File: src/rtl/alu_req_seq.sv
// Request/response sequencer in front of a combinational 32-bit ALU: registers
// operands, holds them for ALU_LAT cycles, then returns the sampled result with its tag.
module alu_req_seq #(
   parameter int unsigned TAG_W   = 4,
   parameter int unsigned ALU_LAT = 1,
   parameter int unsigned CNT_W   = 16
) (
   input  logic             clk,
   input  logic             rst,
   input  logic             req_valid,
   output logic             req_ready,
   input  logic [31:0]      req_a,
   input  logic [31:0]      req_b,
   input  logic [31:0]      req_instr,
   input  logic [TAG_W-1:0] req_tag,
   output logic [31:0]      alu_a,
   output logic [31:0]      alu_b,
   output logic [31:0]      alu_instr,
   input  logic [31:0]      alu_s,
   input  logic             alu_ze,
   output logic             rsp_valid,
   input  logic             rsp_ready,
   output logic [31:0]      rsp_s,
   output logic             rsp_ze,
   output logic [TAG_W-1:0] rsp_tag,
   output logic             busy,
   output logic [CNT_W-1:0] op_count
);

   localparam int unsigned DATA_W = 32;
   localparam int unsigned WAIT_W = 4;

   localparam logic [1:0] ST_IDLE = 2'd0;
   localparam logic [1:0] ST_EXEC = 2'd1;
   localparam logic [1:0] ST_RESP = 2'd2;

   logic [1:0]        state_q, state_d;
   logic [DATA_W-1:0] alu_a_q, alu_a_d;
   logic [DATA_W-1:0] alu_b_q, alu_b_d;
   logic [DATA_W-1:0] alu_instr_q, alu_instr_d;
   logic [TAG_W-1:0]  tag_q, tag_d;
   logic [WAIT_W-1:0] wait_q, wait_d;
   logic              rsp_valid_q, rsp_valid_d;
   logic [DATA_W-1:0] rsp_s_q, rsp_s_d;
   logic              rsp_ze_q, rsp_ze_d;
   logic [TAG_W-1:0]  rsp_tag_q, rsp_tag_d;
   logic [CNT_W-1:0]  op_count_q, op_count_d;

   // Next-state and datapath update; every register holds unless its state says otherwise.
   always_comb begin
      state_d     = state_q;
      alu_a_d     = alu_a_q;
      alu_b_d     = alu_b_q;
      alu_instr_d = alu_instr_q;
      tag_d       = tag_q;
      wait_d      = wait_q;
      rsp_valid_d = rsp_valid_q;
      rsp_s_d     = rsp_s_q;
      rsp_ze_d    = rsp_ze_q;
      rsp_tag_d   = rsp_tag_q;
      op_count_d  = op_count_q;

      unique case (state_q)
         ST_IDLE: begin
            if (req_valid) begin
               alu_a_d     = req_a;
               alu_b_d     = req_b;
               alu_instr_d = req_instr;
               tag_d       = req_tag;
               wait_d      = WAIT_W'(ALU_LAT - 1);
               state_d     = ST_EXEC;
            end
         end
         ST_EXEC: begin
            if (wait_q != WAIT_W'(0)) begin
               wait_d = wait_q - WAIT_W'(1);
            end else begin
               rsp_s_d     = alu_s;
               rsp_ze_d    = alu_ze;
               rsp_tag_d   = tag_q;
               rsp_valid_d = 1'b1;
               state_d     = ST_RESP;
            end
         end
         ST_RESP: begin
            if (rsp_ready) begin
               rsp_valid_d = 1'b0;
               op_count_d  = op_count_q + CNT_W'(1);
               state_d     = ST_IDLE;
            end
         end
         default: begin
            state_d     = ST_IDLE;
            rsp_valid_d = 1'b0;
         end
      endcase
   end

   always_ff @(posedge clk) begin
      if (rst) begin
         state_q     <= ST_IDLE;
         alu_a_q     <= '0;
         alu_b_q     <= '0;
         alu_instr_q <= '0;
         tag_q       <= '0;
         wait_q      <= '0;
         rsp_valid_q <= 1'b0;
         rsp_s_q     <= '0;
         rsp_ze_q    <= 1'b0;
         rsp_tag_q   <= '0;
         op_count_q  <= '0;
      end else begin
         state_q     <= state_d;
         alu_a_q     <= alu_a_d;
         alu_b_q     <= alu_b_d;
         alu_instr_q <= alu_instr_d;
         tag_q       <= tag_d;
         wait_q      <= wait_d;
         rsp_valid_q <= rsp_valid_d;
         rsp_s_q     <= rsp_s_d;
         rsp_ze_q    <= rsp_ze_d;
         rsp_tag_q   <= rsp_tag_d;
         op_count_q  <= op_count_d;
      end
   end

   // Handshake readiness and busy are pure decodes of the state register.
   assign req_ready = (state_q == ST_IDLE);
   assign busy      = (state_q != ST_IDLE);

   assign alu_a     = alu_a_q;
   assign alu_b     = alu_b_q;
   assign alu_instr = alu_instr_q;
   assign rsp_valid = rsp_valid_q;
   assign rsp_s     = rsp_s_q;
   assign rsp_ze    = rsp_ze_q;
   assign rsp_tag   = rsp_tag_q;
   assign op_count  = op_count_q;

endmodule

File: config.mk
export PLATFORM = ihp-sg13g2
export DESIGN_NAME = alu_req_seq
export DESIGN_NICKNAME = d
export VERILOG_FILES = /design/src/rtl/alu_req_seq.sv
export SDC_FILE = /design/constraint.sdc
export NUM_CORES = 1
export LEC_CHECK = 0
export ABC_CLOCK_PERIOD_IN_PS = 1400
export BUFFER_PORTS_ARGS = -buffer_cell sg13g2_buf_2
export CAP_MARGIN = 30
export CORE_MARGIN = 25
export CORE_UTILIZATION = 34
export CTS_CLUSTER_SIZE = 6
export DETAILED_ROUTE_END_ITERATION = 6
export PLACE_DENSITY = 0.61
export SLEW_MARGIN = 15
export SYNTH_ARGS = -nofsm -noshare
export SYNTH_HDL_FRONTEND = slang
export SYNTH_SLANG_ARGS = --single-unit
export TNS_END_PERCENT = 1
File: constraint.sdc
create_clock -name clk -period 1.4 [get_ports clk]
set_input_delay 0.35 -clock clk [delete_from_list [all_inputs] [get_ports clk]]
set_output_delay 0.35 -clock clk [all_outputs]
set_load 0.05 [all_outputs]
==> results_tabular.tex, run 1 <==
\begin{tabular}{lr}
\hline
Metric & Value \\
\hline
\multicolumn{2}{l}{\textbf{Run status}} \\
Outcome & finished, violations left \\
Violated checks & fanout limit \\
\multicolumn{2}{l}{\textbf{Synth}} \\
Fraction of post-synthesis cell area in the top cell type by area & 61.2\% \\
Most common cell in the synthesized netlist & nand2\_1 \\
Number of register bits inferred by synthesis & 160 \\
Synth Cell Area & 12800 um2 \\
Largest cells by area after synthesis & dfrbpq\_1 61\%, nand2\_1 16\%, a21oi\_1 10\%, buf\_8 2.8\%, buf\_1 1.1\% \\
Cell taking the most area after synthesis & dfrbpq\_1 \\
Average cell area after synthesis & 17.6 um2 \\
Warning count from the yosys run & 1 \\
Number of instances in the synthesized netlist & 728 \\
Primary FF master, synth & dfrbpq\_1 \\
Sequential area share after synthesis & 61.2\% \\
Yosys cell types & 33 \\
Most used standard cells in the synthesized netlist & 283 x nand2\_1, 160 x dfrbpq\_1, 145 x a21oi\_1 \\
\multicolumn{2}{l}{\textbf{Timing}} \\
Total negative setup slack & 0 ns \\
Setup repair after global routing missed its margin & false \\
Share of the cycle needed by the critical path after routing & 87.6\% \\
Highest Clock Rate & 0.815 GHz \\
Number of pins with negative max-slew slack in the final report & 0 \\
Final-report hold violation count & 0 \\
Minimum period implied by the final worst setup slack & 1.23 ns \\
Pins over their fanout limit & 1 \\
Slew at the pin with the worst max-slew slack & 0.262 ns \\
Clk\_skew & 0.00283 ns \\
Worst slew margin & 89.5\% \\
Total setup violations reported at the end of the flow & 0 \\
Smallest hold slack & 0.150 ns \\
\multicolumn{2}{l}{\textbf{Critical path}} \\
Largest stage delay, worst path & 0.23 ns \\
Nature of the critical path endpoint & primary output \\
Worst reg2reg path startpoint & wait\_q[0]\$\_SDFFE\_PP0P\_ \\
Critical path startpoint category & flop \\
Worst Setup SP & state\_q[1]\$\_SDFFE\_PP0P\_ \\
Required time of the critical path & 1.05 ns \\
Worst R2R Path Depth & 6 \\
Number of buffer and inverter instances along the worst setup path & 2 \\
CP top delay family & flip-flops \\
CP cell instances & nor2\_2 > inv\_1 > buf\_2 \\
Critical-path cell with the highest stage delay & dfrbpq\_1 \\
CP Max Fanout & 6 \\
Worst r2r dst & rsp\_s[18]\$\_SDFFE\_PP0P\_ \\
Worst setup endpoint & busy \\
Worst EP arrival & 0.88 ns \\
R2R setup slack & 0.18 ns \\
Kind of critical path & reg -> out \\
Worst path depth & 3 \\
\multicolumn{2}{l}{\textbf{Routing}} \\
Number of antenna-violating nets in the routed design & 0 \\
Initial drt markers & 235 \\
Routed wire per std cell & 26.6 um \\
Total length of routed wires & 33400 um \\
DRC Markers & 0 \\
Initial DRT Pass Iterations & 4 \\
Routed via count & 6150 \\
Via density per instance & 4.90 \\
\multicolumn{2}{l}{\textbf{Global route}} \\
Wire length of the first global-routing pass & 48600 um \\
Number of global-route vias before repair & 6623 \\
GRT Residual Overflow & 0 \\
Pin count of the biggest net entering global routing & 17 \\
All-layer global routing usage & 7.36\% \\
Number of antenna violations at the first check in global routing & 0 \\
\multicolumn{2}{l}{\textbf{Clocking}} \\
CTS buffer count & 49 \\
Number of hold buffers added after CTS & 0 \\
Clk Tree Root Cell & buf\_8 \\
Level count of the clock H-tree & 5 \\
Number of buffers added for setup after CTS & 0 \\
Clock tree buffer depth & 3 \\
Post\_cts resized & 0 \\
Worst-skew pair later-pin latency & 0.37 ns \\
Clock sinks & 160 \\
Clock transition at the registers of the reported paths & 0.02 ns \\
TritonCTS clock tree & built \\
\multicolumn{2}{l}{\textbf{Place}} \\
Gp weighted congestion & 0.572 \\
Detail Placement HPWL & 27800 um \\
Buffers added on ports & 288 \\
Cell Area, Placed & 16700 um2 \\
\multicolumn{2}{l}{\textbf{Final layout}} \\
Final instance area & 18200 um2 \\
Fraction of final layout cells sized beyond drive strength 1 & 29.9\% \\
Growth of design area from synthesis to finish & 42.1\% \\
Nets & 1393 \\
Diode insertion count for antenna repair & 0 \\
\multicolumn{2}{l}{\textbf{Floorplanning}} \\
Floorplan row count & 50 \\
Effective utilization at floorplan & 35.0\% \\
Number of top-level pins & 289 \\
Die span in y & 244 um \\
Core region area & 36600 um2 \\
Area of the die & 59600 um2 \\
Die X & 244 um \\
TAP cells & 0 \\
\multicolumn{2}{l}{\textbf{Power}} \\
Power density normalized to cell area & 700 nW/um2 \\
Leakage & 1240 nW \\
Max VDD drop & 0.0170 V \\
\multicolumn{2}{l}{\textbf{Worst hold path}} \\
HP Class & in -> reg \\
\multicolumn{2}{l}{\textbf{Run}} \\
Max-cap violations & 0 \\
\hline
\end{tabular}
==> kinds of logic (layout without fill, tap and decap cells) <==
family | Yosys count | count (layout) | synth area share (%)
and+or+nand+nor | 342 | 342 | 20.9
buffers and inverters | 61 | 428 | 5.70
DFF | 160 | 160 | 61.2
AOI/OAI and AO/OA | 153 | 153 | 10.9
other | 1 | 160 | 0.0567
xor gates and xnor gates | 9 | 9 | 1.02
muxes | 2 | 2 | 0.283
==> routing by layer <==
layer	wire, um	part of all wire [%]	track usage [%]
Metal2	17200	51	17.0
Metal3	15900	48	12.7
Metal4	363	1.1	0.139
Metal5	0	0	0
==> flip-flops by register name (all words and copies together) (netlist names) <==
name       cells
op_count      16
state_q        2
rsp_s         32
rsp_ze         1
alu_b         32
alu_a         32
alu_instr     32
rsp_valid      1
tag_q          4
rsp_tag        4
wait_q         4
==> cell usage in the layout, fill, tap and decap left out <==
cell,count
dfrbpq_1,160
and2_1,3
and2_2,1
xor2_1,3
and4_2,1
mux2_1,2
nor2b_2,1
nand2_2,1
buf_8,43
nand2b_2,1
nor4_1,3
nor3_1,7
nand2_1,283
nand4_1,5
nor3_2,2
a21oi_1,145
buf_2,304
tiehi,160
nor2_2,1
buf_4,1
buf_1,56
nand2b_1,1
nand3_1,3
or4_1,1
nor4_2,3
nor2_1,17
xnor2_1,6
a22oi_1,1
or3_1,4
inv_1,8
buf_16,16
and4_1,1
o21ai_1,7
nor2b_1,3
==> layout make-up <==
cell class / instances / area [um2]
fillers: 2191 / 18400
tie cells: 160 / 1160
flip-flops and latches: 160 / 7840
clock buffers: 49 / 1500
inverters: 8 / 43.5
repair buffers: 371 / 3410
multi-input cells: 506 / 4230
==> how the worst min path moves through the flow <==
stage / start / end / slack (ns) / depth (start not counted)
6_report: alu_s[13] / rsp_s[13]$_SDFFE_PP0P_ / 0.15 / 3
5_1_grt: req_a[25] / alu_a[25]$_SDFFE_PP0P_ / 0.12 / 3
4_1_cts: req_tag[3] / tag_q[3]$_SDFFE_PP0P_ / 0.12 / 3
3_5_place_dp: rsp_s[3]$_SDFFE_PP0P_ / rsp_s[3]$_SDFFE_PP0P_ / 0.29 / 2
3_3_place_gp: rsp_s[13]$_SDFFE_PP0P_ / rsp_s[13]$_SDFFE_PP0P_ / 0.28 / 2
2_1_floorplan: tag_q[0]$_SDFFE_PP0P_ / rsp_tag[0]$_SDFFE_PP0P_ / 0.27 / 2
==> report_power, final <==
part | total (W) | switching [W] | internal [W]
Sequential | 0.00657 | 0.0000762 | 0.00650
Clock | 0.00489 | 0.00150 | 0.00338
Combinational | 0.00126 | 0.000854 | 0.000409
Total | 0.0127 | 0.00244 | 0.0103
==> worst reg2reg max path, stage delays in order, from the launching register on <==
cell      delay (ns)
dfrbpq_1        0.24
or4_1           0.25
nor2_1          0.11
buf_2           0.16
buf_1           0.18
nand2_1         0.08
a21oi_1         0.08
==> through the flow <==
step | setup slack, ns | utilization (%) | total power, W | instances
after floorplan | 0.160 | - | 0.00743 | 887
after global placement | 0.154 | 45.6 | 0.00788 | 1205
after detailed placement | 0.106 | 45.6 | 0.00790 | 1205
after CTS | 0.137 | 49.8 | 0.0128 | 1254
after global routing | 0.0338 | 49.8 | 0.0132 | 1254
final | 0.174 | 49.8 | 0.0127 | 1254
Power figures use the tool's default switching activity.
==> run 2: changes to the inputs <==
--- a/config.mk
+++ b/config.mk
@@ -13,6 +13,7 @@
 export CTS_CLUSTER_SIZE = 6
 export DETAILED_ROUTE_END_ITERATION = 6
 export PLACE_DENSITY = 0.61
+export SETUP_SLACK_MARGIN = 0.2
 export SLEW_MARGIN = 15
 export SYNTH_ARGS = -nofsm -noshare
 export SYNTH_HDL_FRONTEND = slang
==> results_tabular.tex, run 2 (same netlist as run 1, synthesis figures left out) <==
\begin{tabular}{lr}
\hline
Metric & Value \\
\hline
\multicolumn{2}{l}{\textbf{Clocking}} \\
CTS buffer count & 49 (unchanged) \\
Clock transition at the registers of the reported paths & 0.03 ns (was 0.02 ns) \\
TritonCTS clock tree & built (unchanged) \\
Clock tree buffer depth & 3 (unchanged) \\
Level count of the clock H-tree & 5 (unchanged) \\
Clk Tree Root Cell & buf\_8 (unchanged) \\
Clock sinks & 160 (unchanged) \\
Worst-skew pair later-pin latency & 0.37 ns (about the same) \\
Number of hold buffers added after CTS & 0 (unchanged) \\
\multicolumn{2}{l}{\textbf{Floorplanning}} \\
Area of the die & 59600 um2 (unchanged) \\
Floorplan row count & 50 (unchanged) \\
Effective utilization at floorplan & 35.0\% (unchanged) \\
Die span in y & 244 um (unchanged) \\
Die X & 244 um (unchanged) \\
Core region area & 36600 um2 (unchanged) \\
Number of top-level pins & 289 (unchanged) \\
TAP cells & 0 (unchanged) \\
\multicolumn{2}{l}{\textbf{Timing}} \\
Minimum period implied by the final worst setup slack & 1.17 ns (was 1.23 ns) \\
Total negative setup slack & 0 ns (unchanged) \\
Worst slew margin & 90.1\% (was 89.5\%) \\
Pins over their fanout limit & 1 (unchanged) \\
Final-report hold violation count & 0 (unchanged) \\
Total setup violations reported at the end of the flow & 0 (unchanged) \\
Clk\_skew & 0.00582 ns (was 0.00283 ns) \\
Number of pins with negative max-slew slack in the final report & 0 (unchanged) \\
Share of the cycle needed by the critical path after routing & 83.7\% (was 87.6\%) \\
Setup repair after global routing missed its margin & true (was false) \\
Smallest hold slack & 0.149 ns (was 0.150 ns) \\
Highest Clock Rate & 0.853 GHz (was 0.815 GHz) \\
Slew at the pin with the worst max-slew slack & 0.247 ns (was 0.262 ns) \\
\multicolumn{2}{l}{\textbf{Final layout}} \\
Fraction of final layout cells sized beyond drive strength 1 & 30.1\% (was 29.9\%) \\
Nets & 1399 (was 1393) \\
Most used cells in the layout excluding fill and tap cells & 302 x buf\_2, 283 x nand2\_1, 160 x tiehi (was 304 x buf\_2, 283 x nand2\_1, 160 x dfrbpq\_1, 160 x tiehi, 145 x a21oi\_1) \\
Diode insertion count for antenna repair & 0 (unchanged) \\
Most common cell after layout, fill and taps aside & buf\_2 (unchanged) \\
Final Util & 49.8\% (about the same) \\
Final cell count without fillers & 1262 (was 1254) \\
Growth of design area from synthesis to finish & 42.2\% (was 42.1\%) \\
\multicolumn{2}{l}{\textbf{Critical path}} \\
Required time of the critical path & 1.05 ns (about the same) \\
Worst R2R Path Depth & 6 (unchanged) \\
R2R setup slack & 0.26 ns (was 0.18 ns) \\
Worst EP arrival & 0.82 ns (was 0.88 ns) \\
Worst r2r dst & rsp\_s[23]\$\_SDFFE\_PP0P\_ (was rsp\_s[18]\$\_SDFFE\_PP0P\_) \\
Worst reg2reg path startpoint & wait\_q[0]\$\_SDFFE\_PP0P\_ (unchanged) \\
Kind of critical path & reg -> out (unchanged) \\
Critical path startpoint category & flop (unchanged) \\
CP Max Fanout & 4 (was 6) \\
Nature of the critical path endpoint & primary output (unchanged) \\
\multicolumn{2}{l}{\textbf{Run}} \\
Max-cap violations & 0 (unchanged) \\
\multicolumn{2}{l}{\textbf{Global route}} \\
GRT Residual Overflow & 0 (unchanged) \\
Number of antenna violations at the first check in global routing & 0 (unchanged) \\
All-layer global routing usage & 7.29\% (was 7.36\%) \\
Pin count of the biggest net entering global routing & 17 (unchanged) \\
Wire length of the first global-routing pass & 48300 um (was 48600 um) \\
Number of global-route vias before repair & 6664 (was 6623) \\
\multicolumn{2}{l}{\textbf{Power}} \\
Max VDD drop & 0.0132 V (was 0.0170 V) \\
Leakage & 1250 nW (was 1240 nW) \\
Power density normalized to cell area & 701 nW/um2 (was 700 nW/um2) \\
\multicolumn{2}{l}{\textbf{Routing}} \\
Initial DRT Pass Iterations & 4 (unchanged) \\
Initial drt markers & 307 (was 235) \\
Routed wire per std cell & 26.5 um (was 26.6 um) \\
DRC Markers & 0 (unchanged) \\
Via density per instance & 4.92 (was 4.90) \\
Uppermost routed layer & Metal4 (unchanged) \\
Total length of routed wires & 33500 um (was 33400 um) \\
Metal4 layer wire length in the routed design & 237 um (was 363 um) \\
Number of antenna-violating nets in the routed design & 0 (unchanged) \\
Metal3 wire length & 15300 um (was 15900 um) \\
Metal2 Routed Length & 18000 um (was 17200 um) \\
Routed via count & 6212 (was 6150) \\
\multicolumn{2}{l}{\textbf{Place}} \\
Detail Placement HPWL & 27500 um (was 27800 um) \\
Gp weighted congestion & 0.571 (was 0.572) \\
DP Cell Count & 1208 (was 1205) \\
Buffers added on ports & 288 (unchanged) \\
\multicolumn{2}{l}{\textbf{Run status}} \\
Violated checks & fanout limit (unchanged) \\
Outcome & finished, violations left (unchanged) \\
\multicolumn{2}{l}{\textbf{Worst hold path}} \\
Worst hold stages & 3 (unchanged) \\
Worst Hold Path EP & rsp\_s[28]\$\_SDFFE\_PP0P\_ (was rsp\_s[13]\$\_SDFFE\_PP0P\_) \\
HP Class & in -> reg (unchanged) \\
Hold\_sp & alu\_s[28] (was alu\_s[13]) \\
\hline
\end{tabular}
-- run 2: cell types whose count changed in the layout (fill, tap and decap cells not counted), moves of 2 or more --
cell,previous run,this run
buf_1,56,69
dfrbpq_1,160,154
buf_8,43,38
dfrbpq_2,0,6
buf_2,304,302
buf_4,1,3
-- run 2: worst max-delay path by stage --
stage | start | end | cells after the start
6_report | state_q[0]$_SDFFE_PP0P_ | busy | 3
5_1_grt | state_q[0]$_SDFFE_PP0P_ | busy | 3
4_1_cts | state_q[0]$_SDFFE_PP0P_ | busy | 3
3_5_place_dp | req_valid | alu_b[3]$_SDFFE_PP0P_ | 7
3_3_place_gp | req_valid | alu_a[23]$_SDFFE_PP0P_ | 6
2_1_floorplan | op_count[3]$_SDFFE_PP0P_ | op_count[15]$_SDFFE_PP0P_ | 4
-- run 2: cell type report --
class / count / area [um2]
Clock buffer: 51 / 1520
Fill cell: 2177 / 18400
Inverter: 8 / 45.4
Multi-Input combinational cell: 506 / 4240
Sequential cell: 160 / 7850
Tie cell: 160 / 1160
Timing Repair Buffer: 377 / 3390
-- run 2: per-stage QoR --
stage / power [W] / instance area, um2 / setup WS [ns]
after floorplan: 0.00743 / 14000 / 0.240
after detailed placement: 0.00788 / 16600 / 0.147
after global placement: 0.00786 / 16600 / 0.174
after global routing: 0.0132 / 18200 / 0.157
after CTS: 0.0129 / 18200 / 0.198
final: 0.0128 / 18200 / 0.228
-- run 2: where the power goes --
part,internal (W),switching (W)
registers,0.00650,0.0000738
logic,0.000404,0.000859
clock network,0.00340,0.00153
total,0.0103,0.00246
-- run 2: critical path: stages, from the launching register on --
cell and delay, ns:
dfrbpq_2 0.18, nor2_2 0.12, inv_2 0.06, buf_8 0.09
-- run 2: metal layers --
layer / global-route usage (%) / vias to the layer above
Metal1: - / 3412
Metal2: 17.6 / 2749
Metal3: 12.1 / 51
Metal4: 0 / 0
Metal5: 0 / -
-- run 2: what timing repair did --
| item | CTS | global route |
|---|---|---|
| pin swaps | 1 | 1 |
| resized for setup | 7 | 5 |
| setup buffers | 3 | 0 |
| setup endpoints to repair | 22 | 92 |
